==> src/rtl/mc_controller.sv <==
// Multicycle MIPS main control FSM with ALU decoder.
// Sequences each instruction and drives datapath muxes, write enables and the ALU function select.
module mc_controller #(
    parameter logic [5:0] OP_RTYPE = 6'b000000,
    parameter logic [5:0] OP_LW    = 6'b100011,
    parameter logic [5:0] OP_SW    = 6'b101011,
    parameter logic [5:0] OP_BEQ   = 6'b000100,
    parameter logic [5:0] OP_ADDI  = 6'b001000,
    parameter logic [5:0] OP_J     = 6'b000010
) (
    input  logic       clk,
    input  logic       reset,
    input  logic [5:0] op,
    input  logic [5:0] funct,
    input  logic       zero,
    output logic       pcen,
    output logic       memwrite,
    output logic       irwrite,
    output logic       regwrite,
    output logic       iord,
    output logic       memtoreg,
    output logic       regdst,
    output logic       alusrca,
    output logic [1:0] alusrcb,
    output logic [1:0] pcsrc,
    output logic [2:0] alucontrol
);
    typedef enum logic [3:0] {
        FETCH   = 4'd0,
        DECODE  = 4'd1,
        MEMADR  = 4'd2,
        MEMRD   = 4'd3,
        MEMWB   = 4'd4,
        MEMWR   = 4'd5,
        RTYPEEX = 4'd6,
        RTYPEWB = 4'd7,
        BEQEX   = 4'd8,
        ADDIEX  = 4'd9,
        ADDIWB  = 4'd10,
        JEX     = 4'd11
    } state_t;

    state_t state, next_state;
    logic   pcwrite, branch;

    // NOTE: sequential state uses non-blocking assignment so every flop samples pre-edge values.
    always_ff @(posedge clk) begin
        if (reset) state <= FETCH;
        else       state <= next_state;
    end

    // NOTE: next_state gets a default before the case so no path leaves it unassigned (no latch).
    always_comb begin
        next_state = FETCH;
        case (state)
            FETCH:   next_state = DECODE;
            DECODE: begin
                if (op == OP_LW || op == OP_SW) next_state = MEMADR;
                else if (op == OP_RTYPE)        next_state = RTYPEEX;
                else if (op == OP_BEQ)          next_state = BEQEX;
                else if (op == OP_ADDI)         next_state = ADDIEX;
                else if (op == OP_J)            next_state = JEX;
                else                            next_state = FETCH;
            end
            MEMADR:  next_state = (op == OP_LW) ? MEMRD : MEMWR;
            MEMRD:   next_state = MEMWB;
            RTYPEEX: next_state = RTYPEWB;
            ADDIEX:  next_state = ADDIWB;
            default: next_state = FETCH;
        endcase
    end

    always_comb begin
        pcwrite    = 1'b0;
        branch     = 1'b0;
        memwrite   = 1'b0;
        irwrite    = 1'b0;
        regwrite   = 1'b0;
        iord       = 1'b0;
        memtoreg   = 1'b0;
        regdst     = 1'b0;
        alusrca    = 1'b0;
        alusrcb    = 2'b00;
        pcsrc      = 2'b00;
        alucontrol = 3'b010;
        if (reset) begin
            // FETCH datapath selection with every write suppressed
            alusrcb = 2'b01;
        end else begin
            case (state)
                FETCH: begin
                    alusrcb = 2'b01;
                    irwrite = 1'b1;
                    pcwrite = 1'b1;
                end
                DECODE:  alusrcb = 2'b11;
                MEMADR: begin
                    alusrca = 1'b1;
                    alusrcb = 2'b10;
                end
                MEMRD:   iord = 1'b1;
                MEMWB: begin
                    memtoreg = 1'b1;
                    regwrite = 1'b1;
                end
                MEMWR: begin
                    iord     = 1'b1;
                    memwrite = 1'b1;
                end
                RTYPEEX: begin
                    alusrca = 1'b1;
                    case (funct)
                        6'b100000: alucontrol = 3'b010;
                        6'b100010: alucontrol = 3'b110;
                        6'b100100: alucontrol = 3'b000;
                        6'b100101: alucontrol = 3'b001;
                        6'b101010: alucontrol = 3'b111;
                        default:   alucontrol = 3'b011;
                    endcase
                end
                RTYPEWB: begin
                    regdst   = 1'b1;
                    regwrite = 1'b1;
                end
                BEQEX: begin
                    alusrca    = 1'b1;
                    alucontrol = 3'b110;
                    pcsrc      = 2'b01;
                    branch     = 1'b1;
                end
                ADDIEX: begin
                    alusrca = 1'b1;
                    alusrcb = 2'b10;
                end
                ADDIWB:  regwrite = 1'b1;
                JEX: begin
                    pcsrc   = 2'b10;
                    pcwrite = 1'b1;
                end
                default: ;
            endcase
        end
        pcen = pcwrite | (branch & zero);
    end
endmodule

==> config.mk <==
export PLATFORM = asap7
export DESIGN_NAME = mc_controller
export DESIGN_NICKNAME = d
export VERILOG_FILES = /design/src/rtl/mc_controller.sv
export SDC_FILE = /design/constraint.sdc
export NUM_CORES = 1
export LEC_CHECK = 0
export BUFFER_PORTS_ARGS = -buffer_cell BUFx4_ASAP7_75t_R
export CAP_MARGIN = 15
export CORE_MARGIN = 1
export CORE_UTILIZATION = 42
export CORNER = TC
export DETAILED_ROUTE_END_ITERATION = 10
export GPL_ROUTABILITY_DRIVEN = 0
export GPL_TIMING_DRIVEN = 0
export PLACE_DENSITY = 0.75
export SLEW_MARGIN = 25
export SYNTH_ARGS = -nofsm -noshare
export SYNTH_HDL_FRONTEND = slang
export SYNTH_SLANG_ARGS = --single-unit
==> constraint.sdc <==
# times in ps, capacitances in fF
create_clock -name clk -period 220 [get_ports clk]
set_clock_uncertainty 5 [all_clocks]
set_input_delay 44 -clock clk [delete_from_list [all_inputs] [get_ports clk]]
set_output_delay 44 -clock clk [all_outputs]
set_load 1 [all_outputs]
---- Yosys cells after proc, flatten, opt, wreduce, memory -nomap -nowiden ----
Cells that the tools add are included.
storage, ports and cells
  register bits after elaboration ......... 4
  input bits .............................. 15
  output and inout port bits .............. 15
operators by class
  equal/unequal tests ..................... 21
  mux-type cells .......................... 32
  bitwise operators ....................... 2
  reduce and logical (&&, ||, !) cells .... 8
operators by type and width
  operator                                                         count
  6-bit == test, second input constant                             7
  4-bit one-hot mux with 6 select lines                            1
  4-bit two-way mux                                                5
  1-bit two-way mux                                                18
  4-bit by 3-bit == test with 1-bit output, second input constant  4
  4-bit == test, second input constant                             4
  3-bit one-hot mux with 5 select lines                            1
  4-bit by 2-bit == test with 1-bit output, second input constant  2
  6-bit by 2-bit == test with 1-bit output, second input constant  1
  6-bit by 3-bit == test with 1-bit output, second input constant  1
  6-bit by 4-bit == test with 1-bit output, second input constant  1
  6-bit zero test                                                  1
  3-bit two-way mux                                                2
  2-bit one-hot mux with 3 select lines                            1
  3-bit one-hot mux with 2 select lines                            1
  2-bit OR reduction                                               3
  4-bit by 1-bit == test with 1-bit output, second input constant  1
  4-bit zero test                                                  1
  2-bit two-way mux                                                2
  2-bit one-hot mux with 2 select lines                            1
  4-bit OR reduction                                               1
  3-bit OR reduction                                               1
  1-bit bitwise AND                                                1
  1-bit logical OR                                                 1
  1-bit bitwise OR                                                 1

---- Longest topological paths before layout ----
Gate-level depths: netlist of the first run.
  depth after elaboration ................. 7
  depth in mapped cells ................... 5
  mapped depth without buffers ............ 4

---- Worst setup path before layout of the first run ----
No wires, ideal clock.
  path type ............................... reg2out
  start ................................... register state[1]
  end ..................................... output regwrite
  arrival time ............................ 180.2 ps
  required time ........................... 171.0 ps
  path slack .............................. -9.2 ps
  stages on the path, launching flop included .. 6
  cell sequence ........................... DFFHQNx1 -> BUFx2 -> BUFx2 -> NAND2x1 -> OR3x1 -> NAND2x1
on the way
  word-level cells in the longest chain between the ends .. 4
ends and longest elaborated chain
  item                                                                       line  text
  start, declared                                                            43    state_t state, next_state;
  start signal, assigned                                                     49    else state <= next_state;
  4-bit by 3-bit == test with 1-bit output or 4-bit == test (tied branches)  90    case (state)
  3-bit OR reduction (no source line) (*)                                    -
  1-bit two-way mux (*)                                                      90
  1-bit two-way mux (*)                                                      86    if (reset) begin
  end, declared                                                              19    output logic regwrite,
Every way passes the cells marked *; elsewhere a longest branch is shown, timed or not.

---- Worst setup path in the final report of the first run ----
  start ................................... register state[3]
  end ..................................... output regwrite
The elaborated chain is that of the path after synthesis.

==> impl_metrics.json, run 1 <==
{
  "ys_types": 22,
  "rsz0062_at_grt": "yes",
  "ir_worst_vdd_uv": 2550,
  "clock-sinks": 4,
  "p_leak_uw": 0.0185,
  "hpwl_um": 178,
  "root_buffer": "BUFx2",
  "fp.dieH_um": 6.47,
  "worstSetupPathType": "reg2out",
  "relSlewSlack": 0.793,
  "track_usage": 0.0726,
  "cp_max_fo": 5,
  "synth_area_um2": 8.38,
  "hold_path_class": "in2reg",
  "core_um2": 19.1,
  "critPathTopFamily": "flip-flops",
  "wl_um": 266,
  "wl_per_cell_um": 1.58,
  "ctsLongestPathBuffers": 2,
  "fin_crit_ps": 277,
  "cts_max_level": 1,
  "hold_buffers": 0,
  "worstPathRequired_ps": 171,
  "io_pins": 30,
  "status": "finished with violations",
  "grt_max_degree": 11,
  "cp_slowest_cell": "DFFHQNx2",
  "die_w_um": 6.47,
  "drt-initial-drc-count": 16,
  "cp.arrival_ps": 228,
  "drc": 0,
  "synth_seq_cells": 4,
  "hold_ws_ps": 71.8,
  "antenna_cells": 0,
  "final_cells": 168,
  "worst_pin_slew_ps": 66.3,
  "start_util": 0.438,
  "grt_util_m4": 0.0160,
  "reg_top3": "state (4)",
  "drt.antenna.violating_nets": 0,
  "fmax_ghz": 3.61,
  "synth_common_cells": "INVx1, AO21x1, NOR2x1, OR3x1",
  "cts_buffers": 3,
  "setup.worst_path.start": "state[3]",
  "synthFlopType": "DFFHQNx1",
  "cp-end-kind": "output pin",
  "hold_viol": 0,
  "critical_path.cell_chain": "BUFx6f, OR4x1, AO21x1, NAND2x1, BUFx4",
  "vias": 1039,
  "ys_seq_area_frac": 0.139,
  "finalSetupTns_ps": -670,
  "io_buffers": 29,
  "via_per_inst": 6.18,
  "synthToLayoutAreaGrowth_pct": 78.1,
  "synthAdderAreaFrac": 0,
  "grt_overflow": 0,
  "avgSynthCellArea_um2": 0.0986,
  "cts_tree": "built",
  "nFillCells": 106,
  "final_net_count": 153,
  "crit_buf_inv": 2,
  "synth_top_area_frac": 0.139,
  "drive_gt1_frac": 0.537,
  "rows": 16,
  "async_flop_share": 0,
  "powerDensity_nw_per_um2": 5480,
  "largest_register_ffs": 4,
  "top_usage_layer": "M2",
  "report.final.slew_viol_count": 0,
  "clk_pin_slew_ps": 9,
  "synth_top_area_cell": "DFFHQNx1",
  "setup_ws_ps": -57.2,
  "hp-start": "op[2]",
  "synth.most_common_cell": "INVx1",
  "synth_xor_area_frac": 0.0383,
  "worst_r2r_startpoint": "state[3]",
  "min_period_over_period": 1.26,
  "m3_usage": 0.146,
  "synthCells": 85,
  "pre_cts_slack_ps": -34.3,
  "top_register": "state",
  "ys_warn_count": 1,
  "startpoint_type": "flip-flop",
  "setup_violations": 17,
  "grt_pass1_vias": 927,
  "cpPeakStageDelay_ps": 72,
  "yosys-top-cells-area": "DFFHQNx1, AO21x1, NOR2x1",
  "clock_latency_ps": 34,
  "die_area_um2": 41.8,
  "placed_cells": 146,
  "synth_nets": 100,
  "cap_violations": 0,
  "drt_pass1_iterations": 2,
  "synth_compound_area_frac": 0.245,
  "yosys.area_share.simple": 0.447,
  "grt_first_pass_wirelength_um": 401,
  "gr-usage-m2": 0.158,
  "violations": "setup timing",
  "synth_comb_area_leader": "simple AND/OR/NAND/NOR gates"
}
[final cells by class]
type,count,area [um2],area share
multi-input cells,60,6.18,0.414
clock buffers,3,0.219,0.0146
flip-flops and latches,4,1.18,0.0791
plain buffers,6,0.758,0.0508
well taps,32,0.933,0.0625
repair buffers,48,4.96,0.332
inverters,15,0.700,0.0469
[report_power, final]
part / switching [uW] / internal (uW)
Sequential: 0.814 / 22.7
Clock: 8.30 / 13.7
Combinational: 15.2 / 21.1
Total: 24.3 / 57.5
[layout by cell type, fill, tap and decap left out, drive strengths merged, types with 4 or more instances in the layout]
master,n
OR3,7
INV,15
AND3,6
AO21,8
OA211,5
NAND2,6
OR5,5
NOR2,8
BUF,57
DFFHQN,4
[kinds of logic (layout without fill, tap and decap cells)]
group	count (synthesis)	in the layout
AO/OA/AOI/OAI	19	19
XOR/XNOR	2	2
buffers and inverters	21	72
flip-flops	4	4
AND/OR/NAND/NOR	39	39
[metrics by stage]
step | power, uW | utilization | area [um2]
2_1_floorplan | 39.6 | - | 8.50
3_3_place_gp | 53.2 | 0.648 | 12.4
3_5_place_dp | 53.3 | 0.648 | 12.4
4_1_cts | 80.7 | 0.742 | 14.2
5_1_grt | 84.0 | 0.780 | 14.9
6_report | 81.8 | 0.780 | 14.9
[what timing repair did]
| action | 4_1_cts | 5_1_grt |
|---|---|---|
| setup buffers | 12 | 6 |
| pin swaps | 11 | 7 |
| gates cloned | 0 | 1 |
| resized for setup | 22 | 6 |
| setup endpoints to repair | 15 | 16 |
[worst paths after layout]
check	slack, ps	to	depth (start not counted)
worst max-delay path	-57	regwrite	5
worst min-delay path	72	state[2]	4
worst max register to register	-11	state[2]	5
worst min register to register	87	state[3]	2
[worst min-delay path, cell delays in order]
cell and delay [ps]:
BUFx4 21, OR5x1 19, INVx1 6, OA211x2 31
[per-layer routing]
metal | part of all wire | wire length [um]
M6 | 0 | 0
M4 | 0.13 | 34
M3 | 0.50 | 134
M7 | 0 | 0
M2 | 0.33 | 87
M5 | 0.038 | 10
Power figures use the tool's default switching activity.
==> run 2: changes to the inputs <==
--- a/config.mk
+++ b/config.mk
@@ -5,7 +5,7 @@
 export SDC_FILE = /design/constraint.sdc
 export NUM_CORES = 1
 export LEC_CHECK = 0
-export BUFFER_PORTS_ARGS = -buffer_cell BUFx4_ASAP7_75t_R
+export BUFFER_PORTS_ARGS = -buffer_cell BUFx2_ASAP7_75t_R
 export CAP_MARGIN = 15
 export CORE_MARGIN = 1
 export CORE_UTILIZATION = 42
==> impl_metrics.json, run 2 (synthesis gave the netlist of run 1 again) <==
{
  "root_buffer": "BUFx2",
  "final_net_count": 146,
  "status": "finished with violations",
  "via_per_inst": 5.91,
  "top_register": "state",
  "setup_violations": 15,
  "hold_path_class": "in2reg",
  "grt_max_degree": 11,
  "pwr-share-seq": 0.306,
  "track_usage": 0.0710,
  "die_area_um2": 41.8,
  "relSlewSlack": 0.807,
  "hold_ws_ps": 68.0,
  "crit_path_frequent_cell": "BUFx3",
  "final_cell_mix": "BUFx3, BUFx2, INVx1, NOR2x1, AO21x1",
  "clockPowerShare": 0.287,
  "wl_um": 225,
  "worstPathRequired_ps": 171,
  "worst_pin_slew_ps": 61.8,
  "cts_tree": "built",
  "critical_path.cell_chain": "BUFx3, BUFx6f, OR5x1, OR3x1, BUFx3",
  "endpoint": "alucontrol[1]",
  "setup.worst_path.start": "state[1]",
  "r2r-end": "state[2]",
  "final_cells": 161,
  "grt_pass1_vias": 936,
  "io_buffers": 29,
  "fp.dieH_um": 6.47,
  "cts_buffers": 3,
  "ir_worst_vdd_uv": 2270,
  "core_um2": 19.1,
  "rsz0062_at_grt": "yes",
  "startpoint_type": "flip-flop",
  "reg2reg_slack_ps": 2,
  "grt_overflow": 0,
  "cp.depth": 5,
  "cp.arrival_ps": 224,
  "worstSetupPathType": "reg2out",
  "p_sw_frac": 0.304,
  "hpwl_um": 172,
  "ctsLongestPathBuffers": 2,
  "hold_viol": 0,
  "intPower_uw": 53.4,
  "critPathTopFamily": "simple AND/OR/NAND/NOR gates",
  "clock-sinks": 4,
  "cp-end-kind": "output pin",
  "violations": "setup timing",
  "largest_register_ffs": 4,
  "antenna_cells": 0,
  "power_uw": 76.8,
  "cp_max_fo": 6,
  "wl_per_cell_um": 1.40,
  "rows": 16,
  "die_w_um": 6.47,
  "report.final.slew_viol_count": 0,
  "setup_ws_ps": -52.5,
  "min_period_over_period": 1.24,
  "placed_cell_area_um2": 11.5,
  "start_util": 0.438,
  "crit_buf_inv": 3,
  "drt-initial-drc-count": 2,
  "cap_violations": 0,
  "cts_max_level": 1,
  "vias": 952,
  "combPwrFrac": 0.408,
  "final_common_cell": "BUFx3",
  "drive_gt1_frac": 0.504,
  "drt_pass1_iterations": 4,
  "worst_r2r_startpoint": "state[0]",
  "cp_slowest_cell": "DFFHQNx1",
  "grt_first_pass_wirelength_um": 393,
  "r2r_cells": 5,
  "powerDensity_nw_per_um2": 5740,
  "reg_top3": "state (4)",
  "p_sw_uw": 23.4,
  "cpPeakStageDelay_ps": 47,
  "p_leak_uw": 0.0150,
  "hold_buffers": 0,
  "fmax_ghz": 3.67,
  "drt.antenna.violating_nets": 0,
  "synthToLayoutAreaGrowth_pct": 59.5,
  "io_pins": 30,
  "drc": 0,
  "design_area_um2": 13.4,
  "nFillCells": 111,
  "clock_latency_ps": 34,
  "fin_crit_ps": 273,
  "clk_pin_slew_ps": 10,
  "placed_cells": 146
}
run 2: stage by stage:
stage / setup WS [ps] / TNS (ps) / util
6_report: -52.5 / -585 / 0.699
2_1_floorplan: 0.468 / 0 / -
5_1_grt: -60.5 / -698 / 0.699
3_3_place_gp: -23.6 / -165 / 0.604
3_5_place_dp: -24.7 / -165 / 0.604
4_1_cts: -52.3 / -555 / 0.676
run 2: final cells by class:
type | instances | area, um2 | share of cell area
Buffer | 6 | 0.758 | 0.0567
Clock buffer | 3 | 0.219 | 0.0164
Inverter | 15 | 0.700 | 0.0523
Multi-Input combinational cell | 60 | 6.18 | 0.462
Sequential cell | 4 | 1.17 | 0.0872
Tap cell | 32 | 0.933 | 0.0698
Timing Repair Buffer | 41 | 3.41 | 0.255
run 2: tightest hold or removal path, cell delays in order:
cell and delay, ps:
BUFx2 17, OR5x1 20, INVx1 6, OA211x2 30
run 2: timing repair:
action                     4_1_cts  5_1_grt
gates resized for setup         21        4
pin swaps                       11        2
setup endpoints to repair       15       16
setup buffers                    8        4
run 2: power by group through the flow:
stage	logic, uW	registers [uW]	clock network [uW]
after floorplan	16.0	23.6	0
after CTS	29.7	23.4	22.0
after detailed placement	26.2	23.6	0
after global routing	32.8	23.5	23.5
final	31.3	23.5	22.0
after global placement	26.1	23.6	0
run 2: worst min-delay path by stage:
stage                  start       end  slack (ps)  depth (start not counted)
CTS                    op[2]  state[2]          68                          4
global route           op[2]  state[2]          70                          4
detailed placement  state[0]  state[3]          89                          2
finish                 op[2]  state[2]          68                          4
global placement    state[0]  state[3]          91                          2
floorplan              reset  state[0]          71                          2
run 2: routing by layer:
metal	global-route usage	routed length (um)	share of wire
M2	0.145	75	0.33
M3	0.142	108	0.48
M4	0.0230	30	0.13
M5	0.0369	11	0.049
M6	0	0	0
M7	0	0	0
==> run 3: changes to the inputs <==
==> constraint.sdc (replaced) <==
# times in ps, capacitances in fF
create_clock -name clk -period 230 [get_ports clk]
set_clock_uncertainty 5 [all_clocks]
set_input_delay 46 -clock clk [delete_from_list [all_inputs] [get_ports clk]]
set_output_delay 46 -clock clk [all_outputs]
set_load 1 [all_outputs]
==> impl_metrics.json, run 3 (synthesis gave the netlist of run 1 again) <==
{
  "cp.arrival_ps": 223,
  "setup_ws_ps": -44.4,
  "cp_max_fo": 5,
  "report.final.slew_viol_count": 0,
  "track_usage": 0.0759,
  "cts_buffers": 3,
  "powerDensity_nw_per_um2": 5390,
  "status": "finished with violations",
  "final_net_count": 149,
  "hold_viol": 0,
  "grt_pass1_vias": 935,
  "clk_pin_slew_ps": 10,
  "worst_pin_slew_ps": 64.9,
  "cts_max_level": 1,
  "p_leak_uw": 0.0163,
  "endpoint": "alucontrol[1]",
  "violations": "setup timing",
  "design_area_um2": 14.0,
  "drc": 0,
  "drt-initial-drc-count": 12,
  "drt.antenna.violating_nets": 0,
  "nFillCells": 113,
  "drive_gt1_frac": 0.545,
  "start_util": 0.438,
  "cp_slowest_cell": "DFFHQNx1",
  "fp.dieH_um": 6.47,
  "die_area_um2": 41.8,
  "startpoint_type": "flip-flop",
  "cap_violations": 0,
  "final_common_cell": "BUFx3",
  "reg2reg_slack_ps": 12,
  "wl_m2_um": 78,
  "cpPeakStageDelay_ps": 47,
  "synthToLayoutAreaGrowth_pct": 66.6,
  "clock-sinks": 4,
  "wl_um": 252,
  "relSlewSlack": 0.797,
  "setup_violations": 15,
  "r2r_cells": 5,
  "io_pins": 30,
  "via_per_inst": 6.06,
  "wl_m4_um": 34,
  "rsz0062_at_grt": "yes",
  "top_register": "state",
  "r2r-end": "state[0]",
  "hpwl_um": 179,
  "worst_r2r_startpoint": "state[3]",
  "crit_path_frequent_cell": "BUFx3",
  "largest_register_ffs": 4,
  "grt_max_degree": 11,
  "core_um2": 19.1,
  "cp-end-kind": "output pin",
  "grt_first_pass_wirelength_um": 410,
  "ir_worst_vdd_uv": 2550,
  "io_buffers": 29,
  "hold_buffers": 0,
  "root_buffer": "BUFx2",
  "drt_pass1_iterations": 3,
  "antenna_cells": 0,
  "ctsLongestPathBuffers": 2,
  "min_period_over_period": 1.19,
  "die_w_um": 6.47,
  "critical_path.cell_chain": "BUFx3, BUFx6f, OR5x1, OR3x1, BUFx3",
  "hold_path_class": "in2reg",
  "final_cell_mix": "BUFx3, BUFx2, INVx1, AO21x1",
  "pre_cts_slack_ps": -25.2,
  "worstSetupPathType": "reg2out",
  "rows": 16,
  "vias": 994,
  "setup.worst_path.start": "state[2]",
  "grt_overflow": 0,
  "clock_latency_ps": 34,
  "placed_cell_area_um2": 11.4,
  "fin_crit_ps": 274,
  "reg_top3": "state (4)",
  "cts_tree": "built",
  "fmax_ghz": 3.64,
  "dr_wl_m3_um": 128,
  "wl_per_cell_um": 1.54,
  "worstPathRequired_ps": 179,
  "fin_util": 0.730
}
[run 3: cell types whose count changed in the layout (fill, tap and decap cells not counted), moves of 2 or more]
cell / before / now
BUFx3: 26 / 29
NOR2x2: 0 / 2
BUFx6f: 5 / 7
NOR2x1: 8 / 6
BUFx2: 19 / 17
[run 3: worst min-delay path by stage]
stage	startpoint	end	cells after the start
2_1_floorplan	reset	state[0]	2
3_3_place_gp	state[0]	state[3]	2
3_5_place_dp	state[0]	state[3]	2
4_1_cts	op[2]	state[2]	4
5_1_grt	op[2]	state[2]	4
6_report	op[2]	state[2]	4
[run 3: routing by layer]
layer / track usage / vias to the layer above / part of all wire
M4: 0.0270 / 13 / 0.13
M1: - / 401 / -
M2: 0.151 / 498 / 0.31
M5: 0.0287 / 0 / 0.040
M3: 0.162 / 82 / 0.51
M7: 0 / - / 0
M6: 0 / 0 / 0
[run 3: cell type report]
cell class / instances / area, um2 / area share
buffer: 6 / 0.758 / 0.0543
clock buffer: 3 / 0.219 / 0.0157
inverter: 15 / 0.714 / 0.0511
multi-input combinational: 60 / 6.36 / 0.455
sequential: 4 / 1.17 / 0.0835
tap: 32 / 0.933 / 0.0668
timing repair buffer: 44 / 3.82 / 0.273
[run 3: power by group]
part | internal (uW) | switching, uW
Sequential | 21.7 | 0.802
Combinational | 17.3 | 14.3
Clock | 13.1 | 8.12
Total | 52.0 | 23.2
[run 3: per-stage QoR]
stage | hold slack, ps | total power (uW) | std cells | TNS (ps)
floorplan | 72.8 | 37.8 | 85 | 0
global placement | 88.6 | 47.5 | 146 | -128
detailed placement | 88.6 | 47.7 | 146 | -139
CTS | 69.2 | 74.4 | 162 | -476
global route | 70.6 | 77.7 | 164 | -645
finish | 69.6 | 75.3 | 164 | -538
[run 3: worst max-delay path: cells and delay by family, from the launching register on]
family        cells  cell delay, ps
simple gates      2              73
buf+inv           3              69
flops             1              47
[run 3: repair_timing]
item	4_1_cts	5_1_grt
setup endpoints to repair	15	15
setup buffers	14	2
pin swaps	15	11
gates resized for setup	33	3
